This run uses the IHP SG13G2 PDK with a modified .lib file. The gates' delay, capacitance and power values were changed, so the results differ from those of the original IHP SG13G2. The other PDK files (.lef, .gds, wire RC) are unchanged.

**config.mk**
```make
export PLATFORM = ihp-sg13g2
export DESIGN_NAME = quad_decoder
export DESIGN_NICKNAME = d
export VERILOG_FILES = /design/src/rtl/quad_decoder.sv
export SDC_FILE = /design/constraint.sdc
export NUM_CORES = 1
export LEC_CHECK = 0
export BUFFER_PORTS_ARGS = -buffer_cell sg13g2_buf_2
export CAP_MARGIN = 20
export CORE_AREA = 18 18 81 84
export CTS_CLUSTER_DIAMETER = 150
export CTS_CLUSTER_SIZE = 6
export DETAILED_ROUTE_END_ITERATION = 8
export DIE_AREA = 0 0 99 102
export GPL_TIMING_DRIVEN = 0
export LIB_FILES = /design/modified/sg13g2_stdcell_typ_1p20V_25C.lib
export PLACE_DENSITY = 0.67
export SKIP_CTS_REPAIR_TIMING = 1
export SLEW_MARGIN = 30
export SYNTH_ARGS = -nofsm -noshare
export SYNTH_HDL_FRONTEND = slang
export SYNTH_SLANG_ARGS = --single-unit
```
**constraint.sdc**
```tcl
create_clock -name clk -period 2.65 [get_ports clk]
set_input_delay 0.265 -clock clk [delete_from_list [all_inputs] [get_ports clk]]
set_output_delay 0.265 -clock clk [all_outputs]
set_load 0.1 [all_outputs]
```
**src/rtl/quad_decoder.sv**
```systemverilog
// Quadrature encoder decoder: synchronizes channels A/B, decodes each
// prev->cur transition into a step pulse, direction and a wrapping
// N-bit position count with synchronous load.
// Optional feature macro: QUAD_DEC_ERR_EN enables the sticky err flag for
// illegal (double-change) transitions; without it err is tied to 0.
module quad_decoder #(
    parameter int N = 8
) (
    input  logic         clk,
    input  logic         reset,
    input  logic         a_in,
    input  logic         b_in,
    input  logic         ld,
    input  logic [N-1:0] din,
    output logic         step,
    output logic         dir,
    output logic [N-1:0] count,
    output logic         err
);

    // Warm-up sequencer: three edges after reset release before decoding
    typedef enum logic [1:0] {
        WARM0,
        WARM1,
        WARM2,
        RUN
    } state_t;

    state_t     state;
    logic       aSync1;
    logic       aSync2;
    logic       bSync1;
    logic       bSync2;
    logic [1:0] cur;
    logic [1:0] prev;
    logic       decodeEn;
    logic       fwd;
    logic       rev;

    // Two-flop synchronizers for the asynchronous encoder channels
    always_ff @(posedge clk or negedge reset) begin
        if (!reset) begin
            aSync1 <= 1'b0;
            aSync2 <= 1'b0;
            bSync1 <= 1'b0;
            bSync2 <= 1'b0;
        end else begin
            aSync1 <= a_in;
            aSync2 <= aSync1;
            bSync1 <= b_in;
            bSync2 <= bSync1;
        end
    end

    assign cur      = {aSync2, bSync2};
    assign decodeEn = (state == RUN);

    // Classify prev->cur as forward (00,01,11,10 order) or reverse
    always_comb begin
        fwd = 1'b0;
        rev = 1'b0;
        case ({prev, cur})
            4'b0001, 4'b0111, 4'b1110, 4'b1000: fwd = 1'b1;
            4'b0010, 4'b1011, 4'b1101, 4'b0100: rev = 1'b1;
            default: ;
        endcase
    end

    // Warm-up state, prev tracking and registered step/dir/count outputs
    always_ff @(posedge clk or negedge reset) begin
        if (!reset) begin
            state <= WARM0;
            prev  <= 2'b00;
            step  <= 1'b0;
            dir   <= 1'b0;
            count <= '0;
        end else begin
            prev <= cur;
            step <= 1'b0;
            case (state)
                WARM0:   state <= WARM1;
                WARM1:   state <= WARM2;
                WARM2:   state <= RUN;
                default: state <= RUN;
            endcase
            if (ld) begin
                count <= din;
            end else if (decodeEn && fwd) begin
                count <= count + N'(1);
                dir   <= 1'b1;
                step  <= 1'b1;
            end else if (decodeEn && rev) begin
                count <= count - N'(1);
                dir   <= 1'b0;
                step  <= 1'b1;
            end
        end
    end

`ifdef QUAD_DEC_ERR_EN
    logic illegal;

    assign illegal = ((prev ^ cur) == 2'b11);

    // Sticky illegal-transition flag; an illegal transition wins over a load
    always_ff @(posedge clk or negedge reset) begin
        if (!reset) begin
            err <= 1'b0;
        end else if (decodeEn && illegal) begin
            err <= 1'b1;
        end else if (ld) begin
            err <= 1'b0;
        end
    end
`else
    assign err = 1'b0;
`endif

endmodule

```
**ihp-sg13g2_excerpts/config.mk**
```make
# Some lines of ihp-sg13g2/config.mk
# The design's config.mk overrides what is set with ?=.
export DONT_USE_CELLS += \
sg13g2_lgcp_1 \
sg13g2_sighold \
sg13g2_slgcp_1 \
sg13g2_dfrbp_2
export MIN_ROUTING_LAYER    ?= Metal2
export MAX_ROUTING_LAYER    ?= Metal5
```
**ihp-sg13g2_excerpts/tech.lef**
```lef
# Some lines of ihp-sg13g2/lef/sg13g2_tech.lef
LAYER Metal2
  TYPE ROUTING ;
  DIRECTION VERTICAL ;
  PITCH 0.48 ;
  WIDTH 0.20 ;
END Metal2
LAYER Metal3
  TYPE ROUTING ;
  DIRECTION HORIZONTAL ;
  PITCH 0.42 ;
  WIDTH 0.20 ;
END Metal3
LAYER Metal4
  TYPE ROUTING ;
  DIRECTION VERTICAL ;
  PITCH 0.48 ;
  WIDTH 0.20 ;
END Metal4
LAYER Metal5
  TYPE ROUTING ;
  DIRECTION HORIZONTAL ;
  PITCH 0.42 ;
  WIDTH 0.20 ;
END Metal5
# Some lines of ihp-sg13g2/lef/sg13g2_stdcell.lef
SITE CoreSite
  CLASS CORE ;
  SIZE 0.48 BY 3.78 ;
END CoreSite
```
**ihp-sg13g2_excerpts/setRC.tcl**
```tcl
# Some lines of ihp-sg13g2/setRC.tcl
# Resistance in kohm and capacitance in pF, per um of wire. Final timing uses extracted values instead.
set_layer_rc -layer Metal2 -resistance 2.53519E-03 -capacitance 1.69121E-04
set_layer_rc -layer Metal3 -resistance 1.54329E-03 -capacitance 1.82832E-04
set_layer_rc -layer Metal4 -resistance 6.31424E-04 -capacitance 1.66454E-04
set_layer_rc -layer Metal5 -resistance 6.84051E-04 -capacitance 8.57431E-05
set_wire_rc -signal -resistance 2.07259E-03 -capacitance 1.73072E-04
set_wire_rc -clock -resistance 2.48603E-03 -capacitance 1.44812E-04
```
**ihp-sg13g2_excerpts/modified/cells.lib**
```liberty
/* modified .lib: these are not the original PDK's values */
/* Excerpt of the modified library that the flow read. It holds, for a selection of cell families,
   the type with the most instances after synthesis (run 1). Some cells of the worst setup path
   after synthesis (run 1) are included. Some of that path's arcs have their delay table, with only
   the index points near the path's slews and loads. Where several tables fit an arc's edges, the
   slowest sets its delay; tables that set no delay on this path are left out. Further tables are
   examples, with their first few index points only. Everything else is left out. */
/* /design/modified/sg13g2_stdcell_typ_1p20V_25C.lib (modified) */
library (sg13g2_stdcell_typ_1p20V_25C) {
  delay_model : table_lookup;
  capacitive_load_unit (1,pf);
  leakage_power_unit : "1pW";
  time_unit : "1ns";
  voltage_unit : "1V";
  input_threshold_pct_fall : 50;
  input_threshold_pct_rise : 50;
  nom_voltage : 1.2;
  output_threshold_pct_fall : 50;
  output_threshold_pct_rise : 50;
  slew_lower_threshold_pct_fall : 20;
  slew_lower_threshold_pct_rise : 20;
  slew_upper_threshold_pct_fall : 80;
  slew_upper_threshold_pct_rise : 80;
  power_lut_template (POWER_7x7ds1) {
    variable_1 : input_transition_time;
    variable_2 : total_output_net_capacitance;
  }
  lu_table_template (TIMING_DELAY_7x7ds1) {
    variable_1 : input_net_transition;
    variable_2 : total_output_net_capacitance;
  }
  power_lut_template (passive_POWER_7x1ds1) {
    variable_1 : input_transition_time;
  }
  cell (sg13g2_a22oi_1) {
    area : 10.8486;
    cell_leakage_power : 80.5417;
    pin (Y) {
      direction : "output";
      function : "!((A1*A2)+(B1*B2))";
      max_capacitance : 0.3;
      timing () {
        related_pin : "B1";
        timing_sense : negative_unate;
        timing_type : combinational;
        when : "(A1 * !A2)";
        cell_fall (TIMING_DELAY_7x7ds1) {
          index_1 ("0.0186, 0.0966, 0.174");
          index_2 ("0.001, 0.0234");
          values ( \
            "0.0345748, 0.11662", \
            "0.057265, 0.149402", \
            "0.0710596, 0.177193" \
          );
        }
      }
      internal_power () {
        related_pin : "B2";
        rise_power (POWER_7x7ds1) {
          index_1 ("0.0186, 0.0966, 0.174");
          index_2 ("0.001, 0.0234");
          values ( \
            "0.00512689, 0.00561101", \
            "0.00460223, 0.00516301", \
            "0.00470606, 0.00512456" \
          );
        }
      }
    }
    pin (A1) {
      direction : "input";
      capacitance : 0.00384848;
    }
    pin (A2) {
      direction : "input";
      capacitance : 0.00383866;
    }
    pin (B1) {
      direction : "input";
      capacitance : 0.00376696;
    }
    pin (B2) {
      direction : "input";
      capacitance : 0.00373908;
    }
  }
  cell (sg13g2_and2_1) {
    area : 9.072;
    cell_leakage_power : 110.088;
    pin (X) {
      direction : "output";
      function : "(A*B)";
      max_capacitance : 0.3;
      timing () {
        related_pin : "B";
        timing_sense : positive_unate;
        timing_type : combinational;
        cell_rise (TIMING_DELAY_7x7ds1) {
          index_1 ("0.174, 0.3294, 0.6408, 1.263");
          index_2 ("0.001, 0.0234");
          values ( \
            "0.117946, 0.185942", \
            "0.147133, 0.217553", \
            "0.187099, 0.264947", \
            "0.239521, 0.329947" \
          );
        }
      }
    }
    pin (A) {
      direction : "input";
      capacitance : 0.0030765;
    }
    pin (B) {
      direction : "input";
      capacitance : 0.00306871;
    }
  }
  cell (sg13g2_and4_2) {
    area : 16.3296;
    pin (X) {
      direction : "output";
      function : "(A*B*C*D)";
      max_capacitance : 0.6;
      timing () {
        related_pin : "D";
        timing_sense : positive_unate;
        timing_type : combinational;
        cell_rise (TIMING_DELAY_7x7ds1) {
          index_1 ("0.0186, 0.0966");
          index_2 ("0.001, 0.0468");
          values ( \
            "0.16127, 0.256263", \
            "0.188736, 0.284087" \
          );
        }
      }
    }
    pin (A) {
      direction : "input";
      capacitance : 0.00287214;
    }
    pin (B) {
      direction : "input";
      capacitance : 0.00301602;
    }
    pin (C) {
      direction : "input";
      capacitance : 0.00301337;
    }
    pin (D) {
      direction : "input";
      capacitance : 0.00302149;
    }
  }
  cell (sg13g2_buf_4) {
    area : 14.5152;
    cell_leakage_power : 182.171;
    pin (X) {
      direction : "output";
      function : "A";
      max_capacitance : 1.2;
      timing () {
        related_pin : "A";
        timing_sense : positive_unate;
        timing_type : combinational;
        cell_rise (TIMING_DELAY_7x7ds1) {
          index_1 ("0.0186, 0.0966, 0.174");
          index_2 ("0.001, 0.0936");
          values ( \
            "0.0446435, 0.0922774", \
            "0.0709141, 0.119293", \
            "0.0895035, 0.13944" \
          );
        }
      }
    }
    pin (A) {
      direction : "input";
      capacitance : 0.00559025;
    }
  }
  cell (sg13g2_dfrbpq_1) {
    area : 48.9888;
    cell_leakage_power : 255.258;
    pin (Q) {
      direction : "output";
      function : "IQ";
      max_capacitance : 0.3;
      timing () {
        related_pin : "CLK";
        timing_sense : non_unate;
        timing_type : rising_edge;
        cell_rise (TIMING_DELAY_7x7ds1) {
          index_1 ("0.0186, 0.0966");
          index_2 ("0.108, 0.18");
          values ( \
            "0.483661, 0.694789", \
            "0.523923, 0.735185" \
          );
        }
      }
    }
    pin (CLK) {
      direction : "input";
      capacitance : 0.00288047;
      internal_power () {
        rise_power (passive_POWER_7x1ds1) {
          index_1 ("0.0186, 0.0966");
          values ( \
            "0.0217622, 0.0210012" \
          );
        }
      }
    }
    pin (D) {
      direction : "input";
      capacitance : 0.0014764;
    }
    pin (RESET_B) {
      direction : "input";
      capacitance : 0.00529013;
    }
    ff (IQ,IQN) {
      clear : "RESET_B'";
      clocked_on : "CLK";
      next_state : "D";
    }
  }
  cell (sg13g2_inv_1) {
    area : 5.4432;
    cell_leakage_power : 25.2013;
    pin (Y) {
      direction : "output";
      function : "!(A)";
      max_capacitance : 0.3;
      timing () {
        related_pin : "A";
        timing_sense : negative_unate;
        timing_type : combinational;
        cell_rise (TIMING_DELAY_7x7ds1) {
          index_1 ("0.0186, 0.0966");
          index_2 ("0.001, 0.0234, 0.039");
          values ( \
            "0.0172743, 0.0713134, 0.107635", \
            "0.0334601, 0.106998, 0.144767" \
          );
        }
      }
    }
    pin (A) {
      direction : "input";
      capacitance : 0.00301082;
    }
  }
  cell (sg13g2_mux2_1) {
    area : 18.144;
    cell_leakage_power : 150.267;
    pin (X) {
      direction : "output";
      function : "(!S*A0)+(S*A1)";
      max_capacitance : 0.3;
      timing () {
        related_pin : "A0";
        timing_sense : positive_unate;
        timing_type : combinational;
        cell_rise (TIMING_DELAY_7x7ds1) {
          index_1 ("0.0186, 0.0966");
          index_2 ("0.001, 0.0234");
          values ( \
            "0.0886492, 0.167891", \
            "0.128499, 0.208114" \
          );
        }
      }
    }
    pin (A0) {
      direction : "input";
      capacitance : 0.00397619;
    }
    pin (A1) {
      direction : "input";
      capacitance : 0.00412499;
    }
    pin (S) {
      direction : "input";
      capacitance : 0.00722194;
    }
  }
  cell (sg13g2_nand2_1) {
    area : 7.2576;
    cell_leakage_power : 30.0609;
    pin (Y) {
      direction : "output";
      function : "!(A*B)";
      max_capacitance : 0.3;
    }
    pin (A) {
      direction : "input";
      capacitance : 0.00343426;
    }
    pin (B) {
      direction : "input";
      capacitance : 0.00354396;
    }
  }
  cell (sg13g2_nand3_1) {
    area : 9.072;
    pin (Y) {
      direction : "output";
      function : "!(A*B*C)";
      max_capacitance : 0.3;
      timing () {
        related_pin : "A";
        timing_sense : negative_unate;
        timing_type : combinational;
        cell_rise (TIMING_DELAY_7x7ds1) {
          index_1 ("0.0186, 0.0966");
          index_2 ("0.001, 0.0234");
          values ( \
            "0.017933, 0.062571", \
            "0.0345059, 0.0926576" \
          );
        }
      }
    }
    pin (A) {
      direction : "input";
      capacitance : 0.00342693;
    }
    pin (B) {
      direction : "input";
      capacitance : 0.00358129;
    }
    pin (C) {
      direction : "input";
      capacitance : 0.00354521;
    }
  }
  cell (sg13g2_nor2b_1) {
    area : 9.072;
    cell_leakage_power : 82.0625;
    pin (Y) {
      direction : "output";
      function : "!(A+!B_N)";
      max_capacitance : 0.3;
      timing () {
        related_pin : "A";
        timing_sense : negative_unate;
        timing_type : combinational;
        cell_rise (TIMING_DELAY_7x7ds1) {
          index_1 ("0.0186, 0.0966, 0.174");
          index_2 ("0.001, 0.0234, 0.039");
          values ( \
            "0.0377945, 0.179854, 0.276334", \
            "0.0623319, 0.217595, 0.314198", \
            "0.0755594, 0.253378, 0.351505" \
          );
        }
      }
    }
    pin (A) {
      direction : "input";
      capacitance : 0.00359588;
    }
    pin (B_N) {
      direction : "input";
      capacitance : 0.00278709;
    }
  }
  cell (sg13g2_o21ai_1) {
    area : 9.072;
    cell_leakage_power : 54.4552;
    pin (Y) {
      direction : "output";
      function : "!((A1+A2)*B1)";
      max_capacitance : 0.3;
      timing () {
        related_pin : "A1";
        timing_sense : negative_unate;
        timing_type : combinational;
        cell_rise (TIMING_DELAY_7x7ds1) {
          index_1 ("0.0186, 0.0966, 0.174");
          index_2 ("0.001, 0.0234, 0.039");
          values ( \
            "0.0614942, 0.205737, 0.304505", \
            "0.0877204, 0.235549, 0.334578", \
            "0.104773, 0.261064, 0.360455" \
          );
        }
      }
    }
    pin (A1) {
      direction : "input";
      capacitance : 0.00451788;
    }
    pin (A2) {
      direction : "input";
      capacitance : 0.0044764;
    }
    pin (B1) {
      direction : "input";
      capacitance : 0.0043009;
    }
  }
  cell (sg13g2_or4_1) {
    area : 14.5152;
    cell_leakage_power : 85.6352;
    pin (X) {
      direction : "output";
      function : "(A+B+C+D)";
      max_capacitance : 0.3;
      timing () {
        related_pin : "D";
        timing_sense : positive_unate;
        timing_type : combinational;
        cell_fall (TIMING_DELAY_7x7ds1) {
          index_1 ("0.0186, 0.0966, 0.174, 0.3294");
          index_2 ("0.001, 0.0234");
          values ( \
            "0.14916, 0.241085", \
            "0.176571, 0.268871", \
            "0.201981, 0.294704", \
            "0.242493, 0.336883" \
          );
        }
      }
      internal_power () {
        related_pin : "D";
        rise_power (POWER_7x7ds1) {
          index_1 ("0.0186, 0.0966, 0.174");
          index_2 ("0.001, 0.0234");
          values ( \
            "0.00948183, 0.0102259", \
            "0.00912099, 0.00969181", \
            "0.00902264, 0.009442" \
          );
        }
      }
    }
    pin (A) {
      direction : "input";
      capacitance : 0.00279488;
    }
    pin (B) {
      direction : "input";
      capacitance : 0.00269692;
    }
    pin (C) {
      direction : "input";
      capacitance : 0.00266154;
    }
    pin (D) {
      direction : "input";
      capacitance : 0.00257287;
    }
  }
  cell (sg13g2_tielo) {
    area : 7.2576;
    cell_leakage_power : 37.6012;
    pin (L_LO) {
      direction : "output";
      function : "0";
    }
  }
  cell (sg13g2_xnor2_1) {
    area : 14.5152;
    cell_leakage_power : 132.442;
    pin (Y) {
      direction : "output";
      function : "!(A^B)";
      max_capacitance : 0.3;
      timing () {
        related_pin : "A";
        timing_sense : non_unate;
        timing_type : combinational;
        cell_rise (TIMING_DELAY_7x7ds1) {
          index_1 ("0.0186, 0.0966");
          index_2 ("0.001, 0.0234");
          values ( \
            "0.0576599, 0.1976", \
            "0.0868541, 0.231698" \
          );
        }
      }
    }
    pin (A) {
      direction : "input";
      capacitance : 0.00635262;
    }
    pin (B) {
      direction : "input";
      capacitance : 0.00574979;
    }
  }
}
```
Results with the modified .lib:
# Word level (Yosys, flattened, before mapping)
# Cells that the tools add are included.
# W data, S select, Z words.
dict set report classes {
  addsub 2
  eq_ne 10
  muxes 11
  n_bitwise 1
  n_reduce_logical 8
}
# operator count
set op_table {}
lappend op_table {{$mux W8} 3}
lappend op_table {{$eq A4 B4 Y1 const B} 4}
lappend op_table {{$add A8 B1 Y8 const B} 1}
lappend op_table {{$eq A4 B3 Y1 const B} 2}
lappend op_table {{$reduce_or A4 Y1} 2}
lappend op_table {{$sub A8 B1 Y8 const B} 1}
lappend op_table {{$mux W1} 7}
lappend op_table {{$eq A4 B1 Y1 const B} 1}
lappend op_table {{$eq A4 B2 Y1 const B} 1}
lappend op_table {{$pmux W2 S2} 1}
lappend op_table {{$reduce_bool A3 Y1} 1}
lappend op_table {{$eq A2 B1 Y1 const B} 1}
lappend op_table {{$eq A2 B2 Y1 const B} 1}
lappend op_table {{$logic_and A1 B1 Y1} 2}
lappend op_table {{$logic_not A2 Y1} 1}
lappend op_table {{$reduce_and A2 Y1} 1}
lappend op_table {{$reduce_bool A2 Y1} 1}
lappend op_table {{$not A1 Y1} 1}
dict set report word_totals {
  register_bits 18
  input_bits 13
  out_inout_bits 11
  elab_cells 41
}

# Longest topological paths before layout
# Gate-level depths: netlist (run 1).
dict set report depth {
  depth_word 7
  depth_mapped 6
  mapped_depth_nobuf 5
}

# Worst setup path after synthesis (run 1)
# No wires, ideal clock.
dict set report synth_path {
  kind {reg2reg}
  startpoint {register count[0]}
  endpoint {register count[3]}
  setup_time_ns 0.124
  arrival_ns 1.216
  required_time_ns 2.526
  path_slack_ns 1.310
  stages_incl_launch_ff 6
  n_path_buf 0
  synth_period_minus_slack_ns 1.340
  path_cell_list {dfrbpq_1 > and2_1 > and4_2 > a22oi_1 > or4_1 > nand3_1}
}
dict set report synth_via {
  elab_chain_len 4
  elab_cells_between_ends 5
  cone_classes {add/sub: 2; mux: 3}
}
# element line
set synth_rtl {}
lappend synth_rtl {{start, declared} 17} ;# output logic [N-1:0] count,
lappend synth_rtl {{start signal, assigned} 87} ;# count <= din;
lappend synth_rtl {{start signal, assigned} 89} ;# count <= count + N'(1);
lappend synth_rtl {{start signal, assigned} 93} ;# count <= count - N'(1);
lappend synth_rtl {{$sub A8 B1 Y8} 93}
lappend synth_rtl {{$mux W8} 92} ;# end else if (decodeEn && rev) begin
lappend synth_rtl {{$mux W8 (*)} 88} ;# end else if (decodeEn && fwd) begin
lappend synth_rtl {{$mux W8 (*)} 86} ;# if (ld) begin
# Every way passes the cells marked *; elsewhere a longest branch is shown, timed or not. The select of a mux whose other input is x is not followed.
# A chain may end at the register's enable or synchronous reset.

# Worst setup path after layout (run 1)
dict set report layout_path {
  startpoint {register bSync2}
  endpoint {register count[0]}
}
dict set report layout_via {
  elab_chain_len 6
  elab_cells_between_ends 17
  cone_classes {eq/ne: 8; mux: 4; reduce/logical: 5}
}
# element line
set layout_rtl {}
lappend layout_rtl {{start, declared} 33} ;# logic bSync2;
lappend layout_rtl {{start signal, assigned} 51} ;# bSync2 <= bSync1;
lappend layout_rtl {{$eq A4 B1 Y1 (tied with other cells)} 62} ;# case ({prev, cur})
lappend layout_rtl {{$reduce_or A4 Y1} 62}
lappend layout_rtl {{$mux W1} 62}
lappend layout_rtl {{$logic_and A1 B1 Y1} 88}
lappend layout_rtl {{$mux W8} 88}
lappend layout_rtl {{$mux W8} 86}
# Parallel ways exist; a longest one is shown, timed or not.

# The excerpt's cells in the synthesized netlist (run 1)
# cell count total_area_um2
set synth_cells_by_type {}
lappend synth_cells_by_type {dfrbpq_1 18 881.8}
lappend synth_cells_by_type {a22oi_1 10 108.5}
lappend synth_cells_by_type {nand2_1 8 58.1}
lappend synth_cells_by_type {nand3_1 6 54.4}
lappend synth_cells_by_type {nor2b_1 6 54.4}
lappend synth_cells_by_type {or4_1 5 72.6}
lappend synth_cells_by_type {xnor2_1 4 58.1}
lappend synth_cells_by_type {and2_1 4 36.3}
lappend synth_cells_by_type {o21ai_1 4 36.3}
lappend synth_cells_by_type {buf_4 3 43.5}
lappend synth_cells_by_type {mux2_1 2 36.3}
lappend synth_cells_by_type {and4_2 1 16.3}
lappend synth_cells_by_type {tielo 1 7.3}
lappend synth_cells_by_type {inv_1 1 5.4}
lappend synth_cells_by_type {{other types (14)} 22 230.4}
lappend synth_cells_by_type {{all cells} 95 1699.7}

# Cell delays on the worst setup path before layout (run 1)
# No wires, ideal clock.
dict set report synth_path_start {
  kind {reg2reg}
  launch_clock_arrival_ns 0.0000
}
# cell pins edges in_slew_ns load_pF cell_delay_ns t_out_ns
set synth_arcs {}
lappend synth_arcs {dfrbpq_1 {CLK to Q} {rise to rise} 0.0000 0.1228 0.5174 0.5174}
lappend synth_arcs {and2_1 {B to X} {rise to rise} 0.5319 0.0068 0.1927 0.7101}
lappend synth_arcs {and4_2 {D to X} {rise to rise} 0.0540 0.0192 0.2115 0.9216}
lappend synth_arcs {a22oi_1 {B1 to Y} {rise to fall} 0.0729 0.0058 0.0696 0.9912}
lappend synth_arcs {or4_1 {D to X} {fall to fall} 0.1357 0.0034 0.1992 1.1905}
lappend synth_arcs {nand3_1 {A to Y} {fall to rise} 0.0511 0.0015 0.0259 1.2164}
dict set report synth_capture {
  arrival_ns 1.2164
  required_time_ns 2.5264
  path_slack_ns 1.3100
}

Results with the modified .lib:
==> results of run 1 <==
cells in the mapped netlist (3+ instances only):
library cell	instances	area [um2]
sg13g2_a22oi_1	10	108.5
sg13g2_and2_1	4	36.29
sg13g2_buf_4	3	43.55
sg13g2_dfrbpq_1	18	881.8
sg13g2_nand2_1	8	58.06
sg13g2_nand3_1	6	54.43
sg13g2_nor2b_1	6	54.43
sg13g2_nor3_1	4	36.29
sg13g2_o21ai_1	4	36.29
sg13g2_or4_1	5	72.58
sg13g2_xnor2_1	4	58.06
cell type report:
type / instances / area share, %
Clock inverter: 2 / 0.5425
Buffer: 5 / 2.893
Multi-Input combinational cell: 70 / 37.25
Tie cell: 1 / 0.3617
Sequential cell: 18 / 43.94
Timing Repair Buffer: 29 / 12.48
Clock buffer: 5 / 2.260
Inverter: 1 / 0.2712
state kept, by name, indices dropped and copies added (netlist names):
| signal | cells |
|---|---|
| count | 8 |
| prev | 2 |
| state | 2 |
| aSync1 | 1 |
| aSync2 | 1 |
| bSync1 | 1 |
| bSync2 | 1 |
| dir | 1 |
| step | 1 |
how the worst max path moves through the flow:
stage	startpoint	slack, ps	endpoint
after detailed placement	bSync2	1390	count[0]
after floorplan	count[0]	1310	count[3]
after global placement	bSync2	1530	count[6]
final	bSync2	1370	count[0]
after CTS	bSync2	1360	count[0]
after global routing	bSync2	1290	count[0]
cell families after synthesis:
family / share of synthesized area, %
AOI/OAI and AO/OA: 9.051
xor gates and xnor gates: 4.270
buffers and inverters: 3.736
DFF: 51.88
muxes: 2.135
other: 0.4270
and+or+nand+nor: 28.50
worst max-delay path: stages, from the launching register on:
cell,delay [ps]
sg13g2_dfrbpq_1,200
sg13g2_xor2_1,270
sg13g2_xnor2_1,180
sg13g2_nand2_2,90
sg13g2_buf_4,60
sg13g2_buf_1,110
sg13g2_xnor2_1,130
sg13g2_o21ai_1,100
stage by stage:
step | total power [mW] | worst slack (ps) | util [%] | instance area, um2 | hold slack, ps
2_1_floorplan | 1.036 | 1310 | - | 1700 | 195.1
3_3_place_gp | 1.092 | 1530 | 47.38 | 1900 | 196.1
3_5_place_dp | 1.103 | 1385 | 48.64 | 1950 | 196.4
4_1_cts | 1.218 | 1364 | 50.05 | 2007 | 204.9
5_1_grt | 1.248 | 1289 | 50.05 | 2007 | 188.7
6_report | 1.213 | 1368 | 50.05 | 2007 | 208.7
metal layers:
metal   share of wire (%)  GRT usage (%)  up-vias  wire length (um)
Metal1                  -              -      429                 -
Metal2                 56          13.12      364              1819
Metal3                 42          7.395       14              1361
Metal5                  0              0        -                 0
Metal4                2.2              0        0                71
power by group:
| group | internal [mW] | switching, mW |
|---|---|---|
| combinational | 0.0914 | 0.184 |
| clock | 0.0522 | 0.0643 |
| sequential | 0.793 | 0.0284 |
==> summary.json, run 1 <==
{
  "status": "finished, final reports clean",
  "peakVddDrop_mv": 5.509,
  "tritoncts.num_buffers": 5,
  "antenna_left": 0,
  "gp_routability_congestion": 0.4544,
  "layout.cells.non_filler": 131,
  "number_of_global_route_vias_before_repair": 817,
  "clockBufferDepth": 2,
  "yosysSeqAreaShare_pct": 51.88,
  "rr_startpoint": "bSync2",
  "floorplan.rows": 17,
  "worstHoldEndpoint": "aSync2",
  "areaGrowthSynthToFinish_pct": 18.04,
  "setup_viol": 0,
  "yosysWarningCount": 1,
  "holdCritStartpoint": "aSync1",
  "viasPerCell": 6.160,
  "power.leakage_nw": 83.95,
  "timing.final.max_slew_violations": 0,
  "setup.reg_to_reg.worst_slack_ps": 1370,
  "htreeDepth": 2,
  "dr.first_iter.drc_count": 36,
  "final_hold_viol_count": 0,
  "layout.cells.most_common": "sg13g2_buf_2",
  "clk_pin_slew_worst_paths_ps": 40,
  "drt-total-wl_um": 3251,
  "synth_cell_types": 28,
  "criticalPathCategory": "reg -> reg",
  "number_of_antenna_violations_at_the_first_check_in_global_routing": 0,
  "firstDrtPassIters": 4,
  "final_nets": 144,
  "maxSlewHeadroom_pct": 89.18,
  "die_w_um": 99,
  "total_core_area_um2": 4010,
  "grt_setup_unrepaired": "no",
  "critical_path_capture_point_type": "register",
  "startpoint_type": "register",
  "cp_data_required_time_ps": 2630,
  "timing.final.crit_period_ps": 1282,
  "io_buffers": 22,
  "drt_drc_violations_left": 0,
  "cp_max_fo": 8,
  "timing_worst_slew_pin_value_ps": 271.4,
  "synthesized_area_um2": 1700,
  "tap-cell-count": 0,
  "maxClockFrequency_mhz": 779.9,
  "drv_fanout": 0,
  "max-cap-violations": 0,
  "synth_cells": 95,
  "fp.dieArea_um2": 10100,
  "crit_arrival_ps": 1260,
  "clock_tree.root_cell": "sg13g2_buf_2",
  "ys_seq_elements": 18,
  "fillerInstances": 241,
  "cts_num_sinks": 18,
  "timing.final.crit_share_pct": 48.39,
  "grt_first_pass_wirelength_um": 5234,
  "r2r_end": "count[0]",
  "layout_common_cells": "sg13g2_buf_2, sg13g2_dfrbpq_1, sg13g2_a22oi_1, sg13g2_buf_1, sg13g2_nand2_1",
  "gr-usage-all-layers_pct": 4.985,
  "die_h_um": 102,
  "numPlacedInstances": 124,
  "syn_nets": 108,
  "insertedDiodeCount": 0,
  "setup-tns-final_ps": 0,
  "tritoncts": "built",
  "num_io_pins": 24,
  "worst-r2r-cell-count": 7,
  "syn_avg_cell_area_um2": 17.90,
  "dpl.hpwl_um": 2484,
  "power_density_nw_per_um2": 604.3,
  "multiInputGateArea_um2": 747.5,
  "layout-drive-gt1-share_pct": 25.95,
  "gr-total-overflow": 0,
  "wl_per_cell_um": 24.82,
  "seqCellArea_um2": 881.8,
  "dominantRegCellSynth": "sg13g2_dfrbpq_1",
  "grt_start_max_net_pins": 9,
  "initial_core_utilization_pct": 42.40,
  "vias": 807,
  "worst_skew_pair.late_latency_ps": 120,
  "hold_depth": 0,
  "worstHoldPathType": "reg -> reg",
  "timing.clock.skew_ps": 6.603
}
(Power assumes the default switching activity.)
==> run 2, diff against run 1 <==
- PLACE_DENSITY: 0.67 -> 0.7
- clock period: 2.65 -> 1.1 ns (I/O delays scaled with it)
Results with the modified .lib:
==> run 2 against run 1 <==
Cell count increased by 3.8%. Cell area up 3.3%. Die area is the same. Critical path type unchanged. Largest power group unchanged.
==> summary.json, run 2 (same netlist as run 1, synthesis figures left out) <==
{
  "largest_register_ff_count": {"value": 8, "change": "unchanged"},
  "gp_routability_congestion": {"value": 0.4587, "change": "+0.95%"},
  "gr-usage-all-layers": {"value": 5.131, "unit": "%", "change": "+0.15 points"},
  "drv_fanout": {"value": 0, "change": "unchanged"},
  "firstDrtPassIters": {"value": 4, "change": "unchanged"},
  "tap-cell-count": {"value": 0, "change": "unchanged"},
  "timing.clock.skew": {"value": 3.818, "unit": "ps", "change": "-2.785 ps"},
  "grt_first_pass_wirelength": {"value": 5428, "unit": "um", "change": "+3.7%"},
  "worst-r2r-cell-count": {"value": 6, "change": "-1"},
  "die_h": {"value": 102, "unit": "um", "change": "unchanged"},
  "critical-path-max-stage-delay": {"value": 210, "unit": "ps", "change": "-60 ps"},
  "status": "finished, final reports clean",
  "maxClockFrequency": {"value": 957.1, "unit": "MHz", "change": "+23%"},
  "number_of_global_route_vias_before_repair": {"value": 853, "change": "+4.4%"},
  "max-cap-violations": {"value": 0, "change": "unchanged"},
  "layout_common_cells": "sg13g2_buf_2, sg13g2_dfrbpq_1, sg13g2_a22oi_1, sg13g2_buf_1, sg13g2_nand2_1",
  "cp-startpoint": "bSync2",
  "hold_depth": {"value": 1, "change": "+1"},
  "die_w": {"value": 99, "unit": "um", "change": "unchanged"},
  "viasPerCell": {"value": 6.301, "change": "+2.3%"},
  "r2r_end": "count[6]",
  "initial_core_utilization": {"value": 42.40, "unit": "%", "change": "unchanged"},
  "crit_arrival": {"value": 1050, "unit": "ps", "change": "-210 ps"},
  "timing.final.crit_period": {"value": 1045, "unit": "ps", "change": "-237.5 ps"},
  "tritoncts.num_buffers": {"value": 5, "change": "unchanged"},
  "clockBufferDepth": {"value": 2, "change": "unchanged"},
  "cp_max_fo": {"value": 5, "change": "-3"},
  "layout-drive-gt1-share": {"value": 34.56, "unit": "%", "change": "+8.6 points"},
  "grt_setup_unrepaired": "yes",
  "timing.final.max_slew_violations": {"value": 0, "change": "unchanged"},
  "timing.final.crit_share": {"value": 94.98, "unit": "%", "change": "+47 points"},
  "worstHoldEndpoint": "bSync1",
  "floorplan.rows": {"value": 17, "change": "unchanged"},
  "final_nets": {"value": 148, "change": "+2.8%"},
  "total_core_area": {"value": 4010, "unit": "um2", "change": "unchanged"},
  "startpoint_type": "register",
  "maxSlewHeadroom": {"value": 93.21, "unit": "%", "change": "+4.0 points"},
  "finish.utilization": {"value": 51.72, "unit": "%", "change": "+1.7 points"},
  "critical_path_capture_point_type": "register",
  "setup.reg_to_reg.worst_slack": {"value": 60, "unit": "ps", "change": "-1310 ps"},
  "dpl_worst_slack": {"value": -122.1, "unit": "ps", "change": "-1507 ps"},
  "wl_per_cell": {"value": 25.30, "unit": "um", "change": "+2.0%"},
  "dpl.hpwl": {"value": 2551, "unit": "um", "change": "+2.7%"},
  "rr_startpoint": "bSync2",
  "dr.first_iter.drc_count": {"value": 63, "change": "+75%"},
  "largest_registers_in_the_final_layout": "count x8, prev x2, state x2",
  "peakVddDrop": {"value": 9.824, "unit": "mV", "change": "+78%"},
  "gr-total-overflow": {"value": 0, "change": "unchanged"},
  "layout.cells.most_common": "sg13g2_buf_2",
  "timing_worst_slew_pin_value": {"value": 170.2, "unit": "ps", "change": "-101.2 ps"},
  "power_density": {"value": 1443, "unit": "nW/um2", "change": "+140%"},
  "tritoncts": "built",
  "clock_tree.root_cell": "sg13g2_buf_2",
  "grt_start_max_net_pins": {"value": 9, "change": "unchanged"},
  "criticalPathCategory": "reg -> reg",
  "vias": {"value": 857, "change": "+6.2%"},
  "htreeDepth": {"value": 2, "change": "unchanged"},
  "holdCritStartpoint": "b_in",
  "areaGrowthSynthToFinish_pct": 21.99,
  "worst_skew_pair.late_latency": {"value": 130, "unit": "ps", "change": "about the same"},
  "cts_num_sinks": {"value": 18, "change": "unchanged"},
  "io_buffers": {"value": 22, "change": "unchanged"},
  "slowest_library_cell_on_the_worst_path": "sg13g2_and4_2",
  "setup_viol": {"value": 0, "change": "unchanged"},
  "drt_drc_violations_left": {"value": 0, "change": "unchanged"},
  "insertedDiodeCount": {"value": 0, "change": "unchanged"},
  "number_of_antenna_violations_at_the_first_check_in_global_routing": {"value": 0, "change": "unchanged"},
  "crit_chain": "xor2_1, buf_2, and4_2, a22oi_1, or4_1, nand3_1",
  "timing.final.ws_setup": {"value": 55.23, "unit": "ps", "change": "-1313 ps"},
  "drt-total-wl": {"value": 3441, "unit": "um", "change": "+5.8%"},
  "num_io_pins": {"value": 24, "change": "unchanged"},
  "power.leakage": {"value": 81.62, "unit": "nW", "change": "-2.8%"},
  "cp_data_required_time": {"value": 1100, "unit": "ps", "change": "-1530 ps"},
  "clk_pin_slew_worst_paths": {"value": 40, "unit": "ps", "change": "about the same"},
  "worstHoldPathType": "in -> reg",
  "fp.dieArea": {"value": 10100, "unit": "um2", "change": "unchanged"},
  "register_bank_with_the_most_flops": "count",
  "antenna_left": {"value": 0, "change": "unchanged"},
  "final_hold_viol_count": {"value": 0, "change": "unchanged"}
}
run 2: changes by cell type in the layout (fill, tap and decap cells not counted), sizes merged:
cell	delta
inv	+1
buf	+4
run 2: worst max-delay path by stage:
stage	end	depth (start not counted)
after global placement	count[6]	5
final	count[6]	6
after floorplan	count[7]	5
after CTS	count[0]	7
after global routing	count[7]	8
after detailed placement	count[0]	7
run 2: worst max-delay path: cells and delay by family (launching register included):
| family | cells | cell delay, ps |
|---|---|---|
| flip-flops | 1 | 200 |
| AND/OR/NAND/NOR | 3 | 430 |
| XOR/XNOR | 1 | 120 |
| AO/OA/AOI/OAI | 1 | 100 |
| buffers and inverters | 1 | 80 |
run 2: area by class of cell:
class	instances	area, um2
buffer	5	58.06
clock buffer	5	45.36
clock inverter	3	16.33
fill	240	1936
inverter	1	5.443
multi-input combinational	70	760.2
sequential	18	894.5
tie	1	7.258
timing repair buffer	33	286.7
run 2: power breakdown:
part / internal (mW) / switching (mW)
registers: 1.94 / 0.0718
clock network: 0.130 / 0.168
logic: 0.235 / 0.452
total: 2.30 / 0.692
run 2: metal layers:
metal / wire length (um) / GRT usage [%]
Metal5: 0 / 0
Metal4: 143 / 0
Metal3: 1343 / 6.838
Metal2: 1954 / 14.48
run 2: metrics by stage:
stage,power (mW),hold slack [ps],setup TNS (ps),area [um2],instances
global placement,2.659,182.2,-21.09,1912,117
CTS,2.975,47.88,-665.4,2025,132
global route,3.081,28.02,-13.73,2074,136
detailed placement,2.689,181.8,-570.2,1963,124
finish,2.992,50.84,0,2074,136
floorplan,2.521,144.2,-6.126,1713,95
